**config.mk**
```make
export PLATFORM = asap7
export DESIGN_NAME = atm_session_ctrl
export DESIGN_NICKNAME = d
export VERILOG_FILES = /design/src/rtl/atm_session_ctrl_pkg.sv /design/src/rtl/atm_session_ctrl_store.sv /design/src/rtl/atm_session_ctrl.sv
export SDC_FILE = /design/constraint.sdc
export NUM_CORES = 1
export LEC_CHECK = 0
export ABC_AREA = 1
export ABC_CLOCK_PERIOD_IN_PS = 932
export BUFFER_PORTS_ARGS = -buffer_cell BUFx4_ASAP7_75t_R
export CELL_PAD_IN_SITES_DETAIL_PLACEMENT = 1
export CELL_PAD_IN_SITES_GLOBAL_PLACEMENT = 1
export CORE_ASPECT_RATIO = 0.6
export CORE_MARGIN = 1.5
export CORE_UTILIZATION = 52
export CORNER = TC
export DETAILED_ROUTE_END_ITERATION = 6
export GPL_TIMING_DRIVEN = 0
export PLACE_DENSITY_LB_ADDON = 0.25
export RECOVER_POWER = 50
export SLEW_MARGIN = 15
export SYNTH_ARGS = -nofsm -noshare
export SYNTH_HDL_FRONTEND = slang
export SYNTH_HIERARCHICAL = 1
export SYNTH_MINIMUM_KEEP_SIZE = 0
export SYNTH_SLANG_ARGS = --single-unit
```
**constraint.sdc**
```tcl
# times in ps, capacitances in fF
create_clock -name clk -period 932 [get_ports clk]
set_clock_uncertainty 5 [all_clocks]
set_input_delay 233 -clock clk [delete_from_list [all_inputs] [get_ports clk]]
set_output_delay 233 -clock clk [all_outputs]
set_load 1 [all_outputs]
```
**src/rtl/atm_session_ctrl_pkg.sv**
```systemverilog
// Shared opcodes, status codes and FSM state encoding for the ATM session controller.
package atm_defs;

  typedef enum logic [2:0] {
    OP_LOGIN      = 3'd0,
    OP_BALANCE    = 3'd1,
    OP_WITHDRAW   = 3'd2,
    OP_DEPOSIT    = 3'd3,
    OP_CHANGE_PIN = 3'd4,
    OP_LOGOUT     = 3'd5
  } op_e;

  typedef enum logic [3:0] {
    ST_OK           = 4'd0,
    ST_ERR_NO_ACC   = 4'd1,
    ST_ERR_PIN      = 4'd2,
    ST_ERR_LOCKED   = 4'd3,
    ST_ERR_FUNDS    = 4'd4,
    ST_ERR_LIMIT    = 4'd5,
    ST_ERR_OVERFLOW = 4'd6,
    ST_ERR_SAME_PIN = 4'd7,
    ST_ERR_BAD_OP   = 4'd8,
    ST_ERR_TIMEOUT  = 4'd9
  } status_e;

  typedef enum logic [2:0] {
    S_IDLE    = 3'd0,
    S_CHECK   = 3'd1,
    S_SESSION = 3'd2,
    S_EXEC    = 3'd3,
    S_RESP    = 3'd4
  } state_e;

endpackage

```
**src/rtl/atm_session_ctrl_store.sv**
```systemverilog
// Per-account balance/PIN/tries/lock storage: one combinational read port,
// one synchronous write port with per-field enables, reset to the parameter values.
module atm_account_store #(
  parameter int NUM_ACC       = 10,
  parameter int ACC_W         = 4,
  parameter int BAL_W         = 32,
  parameter int PIN_W         = 16,
  parameter int TRY_W         = 2,
  parameter int BAL_INIT_STEP = 1000,
  parameter int PIN_INIT_BASE = 4660
) (
  input  logic             clk,
  input  logic             rst,
  input  logic [ACC_W-1:0] rd_acc_i,
  output logic [BAL_W-1:0] rd_bal_o,
  output logic [PIN_W-1:0] rd_pin_o,
  output logic [TRY_W-1:0] rd_tries_o,
  output logic             rd_lock_o,
  input  logic [ACC_W-1:0] wr_acc_i,
  input  logic             wr_bal_en_i,
  input  logic             wr_pin_en_i,
  input  logic             wr_tries_en_i,
  input  logic             wr_lock_en_i,
  input  logic [BAL_W-1:0] wr_bal_i,
  input  logic [PIN_W-1:0] wr_pin_i,
  input  logic [TRY_W-1:0] wr_tries_i,
  input  logic             wr_lock_i
);

  logic [BAL_W-1:0] bal_q   [NUM_ACC];
  logic [PIN_W-1:0] pin_q   [NUM_ACC];
  logic [TRY_W-1:0] tries_q [NUM_ACC];
  logic             lock_q  [NUM_ACC];

  // Out-of-range account numbers read as all-zero and never match a write.
  always_comb begin
    rd_bal_o   = '0;
    rd_pin_o   = '0;
    rd_tries_o = '0;
    rd_lock_o  = 1'b0;
    for (int i = 0; i < NUM_ACC; i++) begin
      if (rd_acc_i == ACC_W'(i)) begin
        rd_bal_o   = bal_q[i];
        rd_pin_o   = pin_q[i];
        rd_tries_o = tries_q[i];
        rd_lock_o  = lock_q[i];
      end
    end
  end

  always_ff @(posedge clk or negedge rst) begin
    if (!rst) begin
      for (int i = 0; i < NUM_ACC; i++) begin
        bal_q[i]   <= BAL_W'((i + 1) * BAL_INIT_STEP);
        pin_q[i]   <= PIN_W'(PIN_INIT_BASE + i);
        tries_q[i] <= '0;
        lock_q[i]  <= 1'b0;
      end
    end else begin
      for (int i = 0; i < NUM_ACC; i++) begin
        if (wr_acc_i == ACC_W'(i)) begin
          if (wr_bal_en_i)   bal_q[i]   <= wr_bal_i;
          if (wr_pin_en_i)   pin_q[i]   <= wr_pin_i;
          if (wr_tries_en_i) tries_q[i] <= wr_tries_i;
          if (wr_lock_en_i)  lock_q[i]  <= wr_lock_i;
        end
      end
    end
  end

endmodule

```
**src/rtl/atm_session_ctrl.sv**
```systemverilog
// Session-based ATM controller: login with PIN lockout, then balance/withdraw/deposit/
// change-PIN/logout over valid/ready, with idle timeout and per-session withdrawal limit.
module atm_session_ctrl
  import atm_defs::*;
#(
  parameter int NUM_ACC       = 10,
  parameter int BAL_W         = 32,
  parameter int PIN_W         = 16,
  parameter int MAX_TRIES     = 3,
  parameter int TIMEOUT_CYC   = 1000,
  parameter int SESSION_LIMIT = 20000,
  parameter int BAL_INIT_STEP = 1000,
  parameter int PIN_INIT_BASE = 4660,
  localparam int ACC_W        = (NUM_ACC > 1) ? $clog2(NUM_ACC) : 1
) (
  input  logic             clk,
  input  logic             rst,
  input  logic             req_valid,
  output logic             req_ready,
  input  logic [2:0]       req_op,
  input  logic [ACC_W-1:0] req_acc,
  input  logic [PIN_W-1:0] req_pin,
  input  logic [PIN_W-1:0] req_new_pin,
  input  logic [BAL_W-1:0] req_amount,
  output logic             rsp_valid,
  input  logic             rsp_ready,
  output logic [3:0]       rsp_status,
  output logic [BAL_W-1:0] rsp_balance,
  output logic             session_active,
  output logic [2:0]       dbg_state_o
);

  // Handshakes: a request moves on a clk edge with req_valid & req_ready; a response is
  // held unchanged from rsp_valid rising until the edge with rsp_valid & rsp_ready.
  localparam int TRY_W = $clog2(MAX_TRIES + 1);
  localparam int CNT_W = $clog2(TIMEOUT_CYC + 1);

  state_e           state_q, state_d, ret_q, ret_d;
  status_e          status_q, status_d;
  logic [2:0]       op_q, op_d;
  logic [ACC_W-1:0] acc_q, acc_d;
  logic [PIN_W-1:0] pin_q, pin_d, new_pin_q, new_pin_d;
  logic [BAL_W-1:0] amt_q, amt_d, bal_q, bal_d, wdr_q, wdr_d;
  logic [CNT_W-1:0] cnt_q, cnt_d;

  logic [BAL_W-1:0] rd_bal, wr_bal;
  logic [PIN_W-1:0] rd_pin, wr_pin;
  logic [TRY_W-1:0] rd_tries, wr_tries, tries_inc;
  logic             rd_lock, wr_lock;
  logic             wr_bal_en, wr_pin_en, wr_tries_en, wr_lock_en;
  logic [BAL_W:0]   wd_sum, dep_sum;

  atm_account_store #(
    .NUM_ACC(NUM_ACC), .ACC_W(ACC_W), .BAL_W(BAL_W), .PIN_W(PIN_W), .TRY_W(TRY_W),
    .BAL_INIT_STEP(BAL_INIT_STEP), .PIN_INIT_BASE(PIN_INIT_BASE)
  ) u_store (
    .clk(clk), .rst(rst),
    .rd_acc_i(acc_q), .rd_bal_o(rd_bal), .rd_pin_o(rd_pin),
    .rd_tries_o(rd_tries), .rd_lock_o(rd_lock),
    .wr_acc_i(acc_q), .wr_bal_en_i(wr_bal_en), .wr_pin_en_i(wr_pin_en),
    .wr_tries_en_i(wr_tries_en), .wr_lock_en_i(wr_lock_en),
    .wr_bal_i(wr_bal), .wr_pin_i(wr_pin), .wr_tries_i(wr_tries), .wr_lock_i(wr_lock)
  );

  assign wd_sum    = {1'b0, wdr_q} + {1'b0, amt_q};
  assign dep_sum   = {1'b0, rd_bal} + {1'b0, amt_q};
  assign tries_inc = rd_tries + TRY_W'(1);

  always_comb begin
    state_d = state_q;  ret_d = ret_q;  status_d = status_q;
    op_d = op_q;  acc_d = acc_q;  pin_d = pin_q;  new_pin_d = new_pin_q;
    amt_d = amt_q;  bal_d = bal_q;  wdr_d = wdr_q;  cnt_d = cnt_q;
    wr_bal_en = 1'b0;  wr_pin_en = 1'b0;  wr_tries_en = 1'b0;  wr_lock_en = 1'b0;
    wr_bal = '0;  wr_pin = new_pin_q;  wr_tries = '0;  wr_lock = 1'b0;
    req_ready      = (state_q == S_IDLE) || (state_q == S_SESSION);
    rsp_valid      = (state_q == S_RESP);
    session_active = (state_q == S_SESSION) || (state_q == S_EXEC);
    case (state_q)
      S_IDLE: if (req_valid) begin
        op_d = req_op;  acc_d = req_acc;  pin_d = req_pin;
        new_pin_d = req_new_pin;  amt_d = req_amount;
        if (req_op == OP_LOGIN) state_d = S_CHECK;
        else begin
          status_d = ST_ERR_BAD_OP;  bal_d = '0;  ret_d = S_IDLE;  state_d = S_RESP;
        end
      end
      S_CHECK: begin
        state_d = S_RESP;  ret_d = S_IDLE;  bal_d = '0;
        if ({1'b0, acc_q} >= (ACC_W+1)'(NUM_ACC)) status_d = ST_ERR_NO_ACC;
        else if (rd_lock) status_d = ST_ERR_LOCKED;
        else if (pin_q != rd_pin) begin
          wr_tries_en = 1'b1;  wr_tries = tries_inc;
          if (tries_inc >= TRY_W'(MAX_TRIES)) begin
            wr_lock_en = 1'b1;  wr_lock = 1'b1;  status_d = ST_ERR_LOCKED;
          end else status_d = ST_ERR_PIN;
        end else begin
          wr_tries_en = 1'b1;  wr_tries = '0;  wdr_d = '0;  cnt_d = '0;
          status_d = ST_OK;  bal_d = rd_bal;  ret_d = S_SESSION;
        end
      end
      S_SESSION: if (req_valid) begin
        op_d = req_op;  new_pin_d = req_new_pin;  amt_d = req_amount;
        cnt_d = '0;  state_d = S_EXEC;
      end else begin
        cnt_d = cnt_q + CNT_W'(1);
        if (cnt_d == CNT_W'(TIMEOUT_CYC)) begin
          cnt_d = '0;  status_d = ST_ERR_TIMEOUT;  bal_d = '0;
          ret_d = S_IDLE;  state_d = S_RESP;
        end
      end
      S_EXEC: begin
        state_d = S_RESP;  ret_d = S_SESSION;  status_d = ST_OK;  bal_d = rd_bal;
        case (op_q)
          OP_BALANCE: ;
          OP_WITHDRAW:
            if (amt_q == '0 || amt_q > rd_bal) status_d = ST_ERR_FUNDS;
            else if (wd_sum > (BAL_W+1)'(SESSION_LIMIT)) status_d = ST_ERR_LIMIT;
            else begin
              wr_bal_en = 1'b1;  wr_bal = rd_bal - amt_q;
              bal_d = wr_bal;  wdr_d = wd_sum[BAL_W-1:0];
            end
          OP_DEPOSIT:
            if (dep_sum[BAL_W]) status_d = ST_ERR_OVERFLOW;
            else begin
              wr_bal_en = 1'b1;  wr_bal = dep_sum[BAL_W-1:0];  bal_d = wr_bal;
            end
          OP_CHANGE_PIN:
            if (new_pin_q == rd_pin) status_d = ST_ERR_SAME_PIN;
            else wr_pin_en = 1'b1;
          OP_LOGOUT: begin
            ret_d = S_IDLE;  bal_d = '0;  wdr_d = '0;
          end
          default: status_d = ST_ERR_BAD_OP;
        endcase
      end
      S_RESP: if (rsp_ready) begin
        state_d = ret_q;  cnt_d = '0;
      end
      default: state_d = S_IDLE;
    endcase
  end

  always_ff @(posedge clk or negedge rst) begin
    if (!rst) begin
      state_q <= S_IDLE;  ret_q <= S_IDLE;  status_q <= ST_OK;
      op_q <= '0;  acc_q <= '0;  pin_q <= '0;  new_pin_q <= '0;
      amt_q <= '0;  bal_q <= '0;  wdr_q <= '0;  cnt_q <= '0;
    end else begin
      state_q <= state_d;  ret_q <= ret_d;  status_q <= status_d;
      op_q <= op_d;  acc_q <= acc_d;  pin_q <= pin_d;  new_pin_q <= new_pin_d;
      amt_q <= amt_d;  bal_q <= bal_d;  wdr_q <= wdr_d;  cnt_q <= cnt_d;
    end
  end

  assign rsp_status  = status_q;
  assign rsp_balance = bal_q;
  assign dbg_state_o = state_q;

endmodule
```
==> results.sh, run 1 <==
export IMPL_starting_utilization_of_the_core_area_pct=52.44
export IMPL_tritoncts="built"
export IMPL_antenna_violating_nets_post_route=0
export IMPL_vdd_drop_max_v=0.003250
export IMPL_cell_area_power_density_mw_per_mm2=4687
export IMPL_hold_viol_final=0
export IMPL_most_common_layout_cells="DFFASRHQNx1_ASAP7_75t_R (663), TIEHIx1_ASAP7_75t_R (663), NAND2x1_ASAP7_75t_R (635)"
export IMPL_leakagePower_nw=567.3
export IMPL_critPathRequiredTime_ps=994
export IMPL_grt_pass1_vias=42940
export IMPL_critical_path_slowest_cell="DFFASRHQNx1_ASAP7_75t_R"
export IMPL_finalHoldWorstSlack_ps=54.34
export IMPL_asyncSetResetFlopFracSynth_pct=100.0
export IMPL_yosys_register_bits=663
export IMPL_period_needed_ps=926.8
export IMPL_dr_first_iter_drc_count=1096
export IMPL_outcome="complete, but fails checks"
export IMPL_core_region_area_mm2=0.001249
export IMPL_cp_buffers_inverters=10
export IMPL_startpoint_type="flop"
export IMPL_syn_inst=4871
export IMPL_synthesis_area_per_instance_um2=0.1344
export IMPL_synthFlopType="DFFASRHQNx1_ASAP7_75t_R"
export IMPL_post_route_cell_area_um2=730.1
export IMPL_floorplan_die_width_um=48.81
export IMPL_ff_latch_area_um2=251.3
export IMPL_fillerInstances=8958
export IMPL_io_pins=117
export IMPL_fmax_mhz=1079
export IMPL_synth_seq_area_share_pct=38.38
export IMPL_finalWeightedCongestion=0.6237
export IMPL_clk_latency_ps=96
export IMPL_layout_area_overhead_vs_synth_pct=11.49
export IMPL_final_period_utilization_pct=99.44
export IMPL_grt_max_degree=109
export IMPL_post_synth_instance_area_um2=654.8
export IMPL_clk_transition_reported_paths_ps=18
export IMPL_max_clock_path_buffers=3
export IMPL_crit_path_frequent_cell="AOI21x1_ASAP7_75t_R"
export IMPL_overflow=0
export IMPL_hold_class="flop to flop"
export IMPL_placed_cells_incl_taps=5907
export IMPL_largest_stage_delay_worst_path_ps=59
export IMPL_cp_arrival_ps=988
export IMPL_cts_root_buf="BUFx16f_ASAP7_75t_R"
export IMPL_holdBufCountCts=0
export IMPL_layout_setup_ws_ps=5.209
export IMPL_placedInstanceArea_um2=706.0
export IMPL_detailed_place_hpwl_um=14630
export IMPL_maxSlewViolCount=352
export IMPL_final_report_setup_violation_count=0
export IMPL_numCtsBuffers=37
export IMPL_route_final_wire_length_um=18660
export IMPL_area_enclosed_by_the_die_boundary_mm2=0.001488
export IMPL_end_kind="flop"
export IMPL_nNetsFinal=5804
export IMPL_cpLargestDelayFamily="compound AO/OA/AOI/OAI gates"
export IMPL_timing_critical_path_fanout_max=12
export IMPL_grtUsageTotal_pct=14.64
export IMPL_viasPerCell=8.249
export IMPL_preCtsSetupSlack_ps=-148.2
export IMPL_postLayoutCoreUtil_pct=58.46
export IMPL_timing_max_cap_violations=1
export IMPL_remaining_design_rule_violation_count=0
export IMPL_violations="capacitance limit, slew limit"
export IMPL_layout_drive_gt1_share_pct=22.88
export IMPL_core_rowCount=101
export IMPL_grt_pass1_wl_um=26950
export IMPL_yosys_warnings=33
export IMPL_timing_setup_critical_path_class="flop to flop"
export IMPL_tightest_pin_transition_ps=552.0
export IMPL_clkSinkCount=663
export IMPL_slew_limit_headroom_pct=-72.50
export IMPL_fp_dieH_um=30.49
export IMPL_routedWlPerCell_um=3.108
export IMPL_portBuffers=115
export IMPL_antennaDiodeCount=0
export IMPL_vias=49530
export IMPL_drt_pass1_iterations=4
export IMPL_finalNonFillerCells=6004
export IMPL_cts_htree_levels=2
export IMPL_count_of_unique_library_cells_instantiated_by_yosys=45
export IMPL_area_of_the_multi_input_gates_um2=357.6
## synthesized netlist by cell type, drive strengths merged, types with 3 or more instances
cell type / n / area, um^2
AO22: 3 / 0.3937
DFFASRHQN: 663 / 251.3
NAND2: 653 / 57.42
BUF: 284 / 22.38
XNOR2: 53 / 8.515
OR4: 5 / 0.5103
XOR2: 132 / 21.17
AOI22: 4 / 0.5832
FA: 5 / 1.021
AND5: 7 / 0.8165
NOR3: 62 / 9.944
AND3: 36 / 3.149
AO21: 434 / 38.00
OR3: 15 / 1.312
AO221: 3 / 0.4374
NOR2: 604 / 53.95
OAI22: 104 / 15.16
OAI21: 266 / 31.03
AOI21: 164 / 19.13
AND2: 154 / 13.53
OA21: 397 / 40.52
AOI211: 3 / 0.5249
INV: 562 / 24.68
AND4: 10 / 1.021
NAND3: 221 / 35.44
OR2: 15 / 1.312
## metal layers
layer	routed length [um]	vias up	GRT usage (%)
M7	0	-	0
M6	0	0	0
M5	216	0	1.203
M4	3128	204	5.292
M3	7944	4105	25.68
M2	7372	28490	40.39
M1	-	16730	-
## timing repair
item	CTS	global route
cloned	2	0
setup buffers	15	14
gates resized for setup	62	25
endpoints found under the setup margin	320	320
pin swaps	10	5
## metrics by stage
| step | total power (W) | TNS [ps] |
|---|---|---|
| after floorplan | 0.002230 | 0 |
| after global placement | 0.002577 | -109489 |
| after detailed placement | 0.002605 | -38549 |
| after CTS | 0.003386 | 0 |
| after global routing | 0.003511 | -2.626 |
| final | 0.003422 | 0 |
## area by class of cell
class	count	area share [%]
tap	253	1.011
clock inverter	12	0.3275
tie	663	3.972
buffer	283	3.191
sequential	663	34.43
clock buffer	54	2.534
timing repair buffer	152	2.151
multi-input combinational	3362	48.99
inverter	562	3.401
## power breakdown
part / total (W) / switching [W] / internal (W)
Clock: 0.000782 / 0.000329 / 0.000452
Sequential: 0.000677 / 0.0000503 / 0.000627
Combinational: 0.00196 / 0.00127 / 0.000694
## kinds of logic (layout without fill, tap and decap cells)
logic type / after synthesis / after routing / synth area share (%)
other: 2 / 663 / 0.01336
buffers and inverters: 846 / 1063 / 7.187
XOR/XNOR: 185 / 185 / 4.533
adder cells (fa/ha/maj): 7 / 7 / 0.1959
AND/OR/NAND/NOR: 1784 / 1786 / 27.28
AO/OA/AOI/OAI: 1384 / 1384 / 22.41
flip-flops: 663 / 663 / 38.38
## flip-flops by register name, summed over array words and instances (netlist names), 4 cells and up
signal           count
u_store/lock_q      10
cnt_q               10
pin_q               16
u_store/bal_q      320
acc_q                4
new_pin_q           16
u_store/tries_q     20
rsp_balance         32
rsp_status           4
amt_q               32
wdr_q               32
u_store/pin_q      160
## final timing paths
path	startpoint	to	slack, ps	depth (start not counted)
max	acc_q[2]$_DFFE_PN0P_	u_store/bal_q[204]$_DFFE_PN0P_	5	31
min	rsp_status[0]$_DFFE_PN0P_	rsp_status[0]$_DFFE_PN0P_	54	1
max reg2reg	acc_q[2]$_DFFE_PN0P_	u_store/bal_q[204]$_DFFE_PN0P_	5	31
min reg2reg	rsp_status[0]$_DFFE_PN0P_	rsp_status[0]$_DFFE_PN0P_	54	1
max in group asynchronous	rst	u_store/pin_q[2]$_DFFE_PN1P_	133	3
min in group asynchronous	rst	rsp_balance[11]$_DFFE_PN0P_	183	1
Note: power is estimated with default switching activity, not from simulation.
==> run 2, diff against run 1 <==
--- a/config.mk
+++ b/config.mk
@@ -18,6 +18,7 @@
 export GPL_TIMING_DRIVEN = 0
 export PLACE_DENSITY_LB_ADDON = 0.25
 export RECOVER_POWER = 50
+export REMOVE_ABC_BUFFERS = 1
 export SLEW_MARGIN = 15
 export SYNTH_ARGS = -nofsm -noshare
 export SYNTH_HDL_FRONTEND = slang
==> results.sh, run 2 (same netlist as run 1, synthesis figures left out) <==
export IMPL_setup_total_negative_slack_ps=0
export IMPL_finalWeightedCongestion=0.5915
export IMPL_period_needed_ps=911.8
export IMPL_most_common_layout_cells="DFFASRHQNx1_ASAP7_75t_R (663), TIEHIx1_ASAP7_75t_R (663), NAND2x1_ASAP7_75t_R (630)"
export IMPL_globalRoute_busiestLayer="M2"
export IMPL_routedWlPerCell_um=2.869
export IMPL_final_period_utilization_pct=97.83
export IMPL_top_register="u_store/bal_q"
export IMPL_leakagePower_nw=627.5
export IMPL_end_kind="flop"
export IMPL_hold_path_depth=1
export IMPL_critPathRequiredTime_ps=993
export IMPL_fillerInstances=8881
export IMPL_numCtsBuffers=36
export IMPL_finalNonFillerCells=6026
export IMPL_largest_reg_flops=320
export IMPL_timing_rr_start="acc_q[1]$_DFFE_PN0P_"
export IMPL_fp_dieH_um=30.49
export IMPL_cp_arrival_ps=973
export IMPL_area_enclosed_by_the_die_boundary_mm2=0.001488
export IMPL_clk_transition_reported_paths_ps=17
export IMPL_final_report_setup_violation_count=0
export IMPL_grt_max_degree=100
export IMPL_portBuffers=116
export IMPL_route_final_wire_length_um=17290
export IMPL_maxSlewViolCount=579
export IMPL_post_route_cell_area_um2=749.6
export IMPL_tritoncts="built"
export IMPL_biggestRegsByFlops="u_store/bal_q x320, u_store/pin_q x160"
export IMPL_dr_wl_m3_um=8052
export IMPL_placedInstanceArea_um2=717.7
export IMPL_layout_drive_gt1_share_pct=23.70
export IMPL_violations="capacitance limit, slew limit"
export IMPL_core_region_area_mm2=0.001249
export IMPL_regToRegEndpoint="u_store/bal_q[11]$_DFFE_PN0P_"
export IMPL_tightest_pin_transition_ps=649.9
export IMPL_cts_root_buf="BUFx16f_ASAP7_75t_R"
export IMPL_grtUsageTotal_pct=13.44
export IMPL_critical_path_slowest_cell="DFFASRHQNx1_ASAP7_75t_R"
export IMPL_hold_class="flop to flop"
export IMPL_placed_cells_incl_taps=5837
export IMPL_starting_utilization_of_the_core_area_pct=52.44
export IMPL_dr_first_iter_drc_count=986
export IMPL_overflow=0
export IMPL_cell_area_power_density_mw_per_mm2=4677
export IMPL_timing_setup_critical_path_class="flop to flop"
export IMPL_core_rowCount=101
export IMPL_nNetsFinal=5825
export IMPL_wl_m2_um=6575
export IMPL_antennaDiodeCount=0
export IMPL_timing_max_cap_violations=2
export IMPL_cp_buffers_inverters=15
export IMPL_remaining_design_rule_violation_count=0
export IMPL_max_clock_path_buffers=3
export IMPL_holdBufCountCts=0
export IMPL_slew_limit_headroom_pct=-103.1
export IMPL_min_delay_worst_endpoint="rsp_status[0]$_DFFE_PN0P_"
export IMPL_clkSinkCount=663
export IMPL_cpLargestDelayFamily="buffers and inverters"
export IMPL_floorplan_die_width_um=48.81
export IMPL_cts_htree_levels=2
export IMPL_clk_latency_ps=91
export IMPL_groute_layer_m2_usage_pct=35.41
export IMPL_vdd_drop_max_v=0.002441
export IMPL_fmax_mhz=1097
export IMPL_grtUsagem4_pct=3.268
export IMPL_grt_pass1_vias=43160
export IMPL_outcome="complete, but fails checks"
export IMPL_worst_r2r_cell_count=35
export IMPL_detailed_place_hpwl_um=12870
export IMPL_grt_pass1_wl_um=25430
export IMPL_viasPerCell=7.944
export IMPL_io_pins=117
export IMPL_startpoint_type="flop"
export IMPL_largest_stage_delay_worst_path_ps=65
export IMPL_hold_viol_final=0
export IMPL_vias=47870
export IMPL_worst_hold_startpoint="rsp_status[0]$_DFFE_PN0P_"
export IMPL_setup_reg_to_reg_worst_slack_ps=20
export IMPL_layout_area_overhead_vs_synth_pct=14.48
export IMPL_timing_critical_path_fanout_max=28
export IMPL_routed_wl_m4_um=2374
export IMPL_antenna_violating_nets_post_route=0
export IMPL_drt_pass1_iterations=4
export IMPL_grt_m3_usage_pct=25.91
export IMPL_crit_path_frequent_cell="OAI21x1_ASAP7_75t_R"
[run 2: worst max path at each step]
stage / startpoint / endpoint / slack, ps / cells after the start
3_5_place_dp: acc_q[3]$_DFFE_PN0P_ / u_store/bal_q[234]$_DFFE_PN0P_ / -342 / 39
2_1_floorplan: acc_q[3]$_DFFE_PN0P_ / u_store/bal_q[192]$_DFFE_PN0P_ / -1366 / 21
3_3_place_gp: acc_q[3]$_DFFE_PN0P_ / u_store/bal_q[41]$_DFFE_PN1P_ / -2101 / 21
6_report: acc_q[1]$_DFFE_PN0P_ / u_store/bal_q[11]$_DFFE_PN0P_ / 20 / 35
4_1_cts: acc_q[2]$_DFFE_PN0P_ / u_store/bal_q[295]$_DFFE_PN1P_ / 0.2 / 38
5_1_grt: acc_q[1]$_DFFE_PN0P_ / u_store/bal_q[297]$_DFFE_PN1P_ / -4 / 37
[run 2: repair_timing]
action                                 4_1_cts  5_1_grt
gates cloned                                 1        5
endpoints found under the hold margin        0        0
resized for setup                           50       73
pin swaps                                   36       37
setup endpoints to repair                  388      272
setup buffers                               70       73
[run 2: through the flow]
step	hold slack, ps	utilization, %	worst slack, ps	total power, W
final	56.18	60.03	20.21	0.003506
after global routing	56.57	60.03	-3.656	0.003611
after CTS	56.25	59.55	0.2007	0.003449
after detailed placement	56.16	57.47	-342.1	0.002659
after global placement	56.36	54.50	-2101	0.002453
after floorplan	51.52	-	-1366	0.002150
[run 2: final cells by class]
| class | count | area (um^2) | share of cell area, % |
|---|---|---|---|
| multi-input combinational | 3360 | 358.4 | 47.81 |
| sequential | 663 | 251.3 | 33.53 |
| timing repair buffer | 459 | 59.09 | 7.883 |
| tie | 663 | 29.00 | 3.869 |
| inverter | 562 | 25.28 | 3.373 |
| clock buffer | 54 | 17.95 | 2.394 |
| tap | 253 | 7.377 | 0.9841 |
| clock inverter | 12 | 1.196 | 0.1595 |
[run 2: metal layers]
metal  vias up  part of all wire (%)
M1       16770                     -
M2       27530                    38
M3        3325                    47
M4         247                    14
M5           2                   1.6
M6           0                 0.012
M7           -                     0
[run 2: power breakdown]
group	switching, W	internal (W)	total (W)
combinational	0.00119	0.000830	0.00202
sequential	0.000113	0.000627	0.000740
clock	0.000315	0.000434	0.000749
==> run 3, diff against run 2 <==
--- a/config.mk
+++ b/config.mk
@@ -10,10 +10,11 @@
 export BUFFER_PORTS_ARGS = -buffer_cell BUFx4_ASAP7_75t_R
 export CELL_PAD_IN_SITES_DETAIL_PLACEMENT = 1
 export CELL_PAD_IN_SITES_GLOBAL_PLACEMENT = 1
-export CORE_ASPECT_RATIO = 0.6
+export CORE_ASPECT_RATIO = 1.2
 export CORE_MARGIN = 1.5
-export CORE_UTILIZATION = 52
+export CORE_UTILIZATION = 53
 export CORNER = TC
+export CTS_BUF_LIST = BUFx4_ASAP7_75t_R
 export DETAILED_ROUTE_END_ITERATION = 6
 export GPL_TIMING_DRIVEN = 0
 export PLACE_DENSITY_LB_ADDON = 0.25
==> results.sh, run 3 (same netlist as run 1, synthesis figures left out) <==
export IMPL_clkSinkCount=663
export IMPL_grtUsageTotal_pct=13.88
export IMPL_pwr_share_seq_pct=22.1
export IMPL_starting_utilization_of_the_core_area_pct=53.34
export IMPL_tritoncts="built"
export IMPL_layout_area_overhead_vs_synth_pct=14.70
export IMPL_timing_setup_critical_path_class="input port to asynchronous set/reset pin"
export IMPL_hold_class="flop to flop"
export IMPL_p_int_w=0.001778
export IMPL_leakagePower_nw=615.4
export IMPL_fmax_mhz=1073
export IMPL_grt_max_degree=111
export IMPL_startpoint_type="input port"
export IMPL_most_common_layout_cells="DFFASRHQNx1_ASAP7_75t_R (663), TIEHIx1_ASAP7_75t_R (663), NAND2x1_ASAP7_75t_R (633)"
export IMPL_portBuffers=116
export IMPL_antennaDiodeCount=0
export IMPL_vdd_drop_max_v=0.002563
export IMPL_cp_buffers_inverters=5
export IMPL_vias=47790
export IMPL_finalWeightedCongestion=0.5877
export IMPL_hold_path_depth=1
export IMPL_violations="capacitance limit, slew limit"
export IMPL_cpLargestDelayFamily="buffers and inverters"
export IMPL_routedWlPerCell_um=2.791
export IMPL_layout_setup_ws_ps=0.3890
export IMPL_layout_drive_gt1_share_pct=24.97
export IMPL_route_final_wire_length_um=17460
export IMPL_path_cells="BUFx2, BUFx2, BUFx24, BUFx2, BUFx3"
export IMPL_top_register="u_store/bal_q"
export IMPL_grt_setup_unrepaired="yes"
export IMPL_cts_htree_levels=3
export IMPL_numCtsBuffers=114
export IMPL_overflow=0
export IMPL_hold_viol_final=0
export IMPL_timing_rr_start="acc_q[0]$_DFFE_PN0P_"
export IMPL_clk_transition_reported_paths_ps=19
export IMPL_biggestRegsByFlops="u_store/bal_q x320, u_store/pin_q x160"
export IMPL_slew_limit_headroom_pct=-64.93
export IMPL_preCtsSetupSlack_ps=-279.5
export IMPL_critical_path_slowest_cell="BUFx2_ASAP7_75t_R"
export IMPL_max_clock_path_buffers=3
export IMPL_clock_power_share_pct=19.2
export IMPL_remaining_design_rule_violation_count=0
export IMPL_drt_pass1_iterations=4
export IMPL_timing_max_cap_violations=4
export IMPL_period_needed_ps=931.6
export IMPL_regToRegEndpoint="u_store/bal_q[55]$_DFFE_PN0P_"
export IMPL_core_region_area_mm2=0.001228
export IMPL_setup_reg_to_reg_worst_slack_ps=8
export IMPL_detailed_place_hpwl_um=12900
export IMPL_worst_setup_path_endpoint="u_store/bal_q[260]$_DFFE_PN1P_"
export IMPL_fillerInstances=9016
export IMPL_largest_stage_delay_worst_path_ps=190
export IMPL_area_of_the_multi_input_gates_um2=357.9
export IMPL_io_pins=117
export IMPL_power_switching_w=0.001621
export IMPL_area_enclosed_by_the_die_boundary_mm2=0.001456
export IMPL_setup_total_negative_slack_ps=0
export IMPL_core_rowCount=142
export IMPL_grt_pass1_vias=44390
export IMPL_nNetsFinal=5905
export IMPL_fp_dieH_um=41.50
export IMPL_power_share_switching_pct=47.68
export IMPL_critPathRequiredTime_ps=988
export IMPL_dr_first_iter_drc_count=963
export IMPL_ff_latch_area_um2=251.3
export IMPL_worst_path_stages=5
export IMPL_power_frac_comb_pct=58.8
export IMPL_worst_r2r_cell_count=36
export IMPL_cell_area_power_density_mw_per_mm2=4527
export IMPL_floorplan_die_width_um=35.09
export IMPL_outcome="complete, but fails checks"
export IMPL_clk_latency_ps=126
export IMPL_cts_root_buf="BUFx4_ASAP7_75t_R"
export IMPL_tightest_pin_transition_ps=527.8
export IMPL_cp_startpoint="rst"
export IMPL_timing_critical_path_fanout_max=110
export IMPL_end_kind="asynchronous set/reset pin"
export IMPL_largest_reg_flops=320
export IMPL_final_report_setup_violation_count=0
export IMPL_final_period_utilization_pct=99.96
export IMPL_viasPerCell=7.639
export IMPL_grt_pass1_wl_um=25570
export IMPL_cp_arrival_ps=987
export IMPL_crit_path_frequent_cell="BUFx2_ASAP7_75t_R"
export IMPL_antenna_violating_nets_post_route=0
export IMPL_maxSlewViolCount=555
run 3: changes by cell type in the layout (fill, tap and decap cells not counted), moves of 11 or more:
| cell | before | now |
|---|---|---|
| BUFx3_ASAP7_75t_R | 132 | 109 |
| BUFx12f_ASAP7_75t_R | 26 | 7 |
| BUFx24_ASAP7_75t_R | 33 | 2 |
| BUFx6f_ASAP7_75t_R | 140 | 191 |
| INVx1_ASAP7_75t_R | 535 | 546 |
| BUFx4_ASAP7_75t_R | 114 | 285 |
run 3: layer usage:
| layer | wire (um) | share of wire (%) | vias to the layer above | GRT usage (%) |
|---|---|---|---|---|
| M3 | 9509 | 54 | 2802 | 31.39 |
| M5 | 435 | 2.5 | 2 | 2.709 |
| M6 | 0 | 0 | 2 | 0 |
| M1 | - | - | 16980 | - |
| M2 | 5783 | 33 | 27690 | 30.51 |
| M4 | 1725 | 9.9 | 311 | 2.478 |
| M7 | 3 | 0.017 | - | 0 |
run 3: power groups by stage:
stage	clock (W)	combinational (W)	sequential, W
6_report	0.000651	0.00200	0.000750
5_1_grt	0.000686	0.00207	0.000755
4_1_cts	0.000651	0.00195	0.000749
3_5_place_dp	0	0.00191	0.000762
3_3_place_gp	0	0.00170	0.000762
2_1_floorplan	0	0.00142	0.000729
run 3: worst min path at each step:
stage,from,endpoint,slack (ps)
global route,rsp_status[0]$_DFFE_PN0P_,rsp_status[0]$_DFFE_PN0P_,59
finish,rsp_status[0]$_DFFE_PN0P_,rsp_status[0]$_DFFE_PN0P_,59
CTS,rsp_status[0]$_DFFE_PN0P_,rsp_status[0]$_DFFE_PN0P_,56
global placement,rsp_status[0]$_DFFE_PN0P_,rsp_status[0]$_DFFE_PN0P_,54
floorplan,rsp_status[0]$_DFFE_PN0P_,rsp_status[0]$_DFFE_PN0P_,52
detailed placement,rsp_status[0]$_DFFE_PN0P_,rsp_status[0]$_DFFE_PN0P_,55
run 3: final cells by class:
class | instances | share of cell area (%)
Clock buffer | 170 | 2.310
Clock inverter | 21 | 0.2194
Inverter | 562 | 3.323
Multi-Input combinational cell | 3361 | 47.65
Sequential cell | 663 | 33.46
Tap cell | 356 | 1.382
Tie cell | 663 | 3.861
Timing Repair Buffer | 459 | 7.790
Timing Repair inverter | 1 | 0.005824
run 3: worst reg2reg max path, delay by kind of cell (launching register included):
family          cells  stage delay, ps
compound gates     12             273
fa+ha+maj           1              25
buf+inv            16             402
flops               1              65
simple gates        7             130
run 3: repair_timing:
item	in CTS	in global routing
gates cloned	1	2
endpoints found under the setup margin	389	236
gates resized for setup	37	14
hold buffers	0	0
pin swaps	28	25
setup buffers	53	62
run 3: per-stage QoR:
| step | total power (W) | hold WS, ps | utilization (%) | cells | cell area, um^2 |
|---|---|---|---|---|---|
| after CTS | 0.003350 | 56.05 | 60.85 | 6191 | 747.1 |
| after global placement | 0.002457 | 53.59 | 55.68 | 5720 | 683.6 |
| after floorplan | 0.002150 | 51.52 | - | 5248 | 661.3 |
| final | 0.003400 | 58.52 | 61.18 | 6256 | 751.1 |
| after detailed placement | 0.002671 | 55.41 | 58.82 | 5952 | 722.1 |
| after global routing | 0.003513 | 58.79 | 61.18 | 6256 | 751.1 |
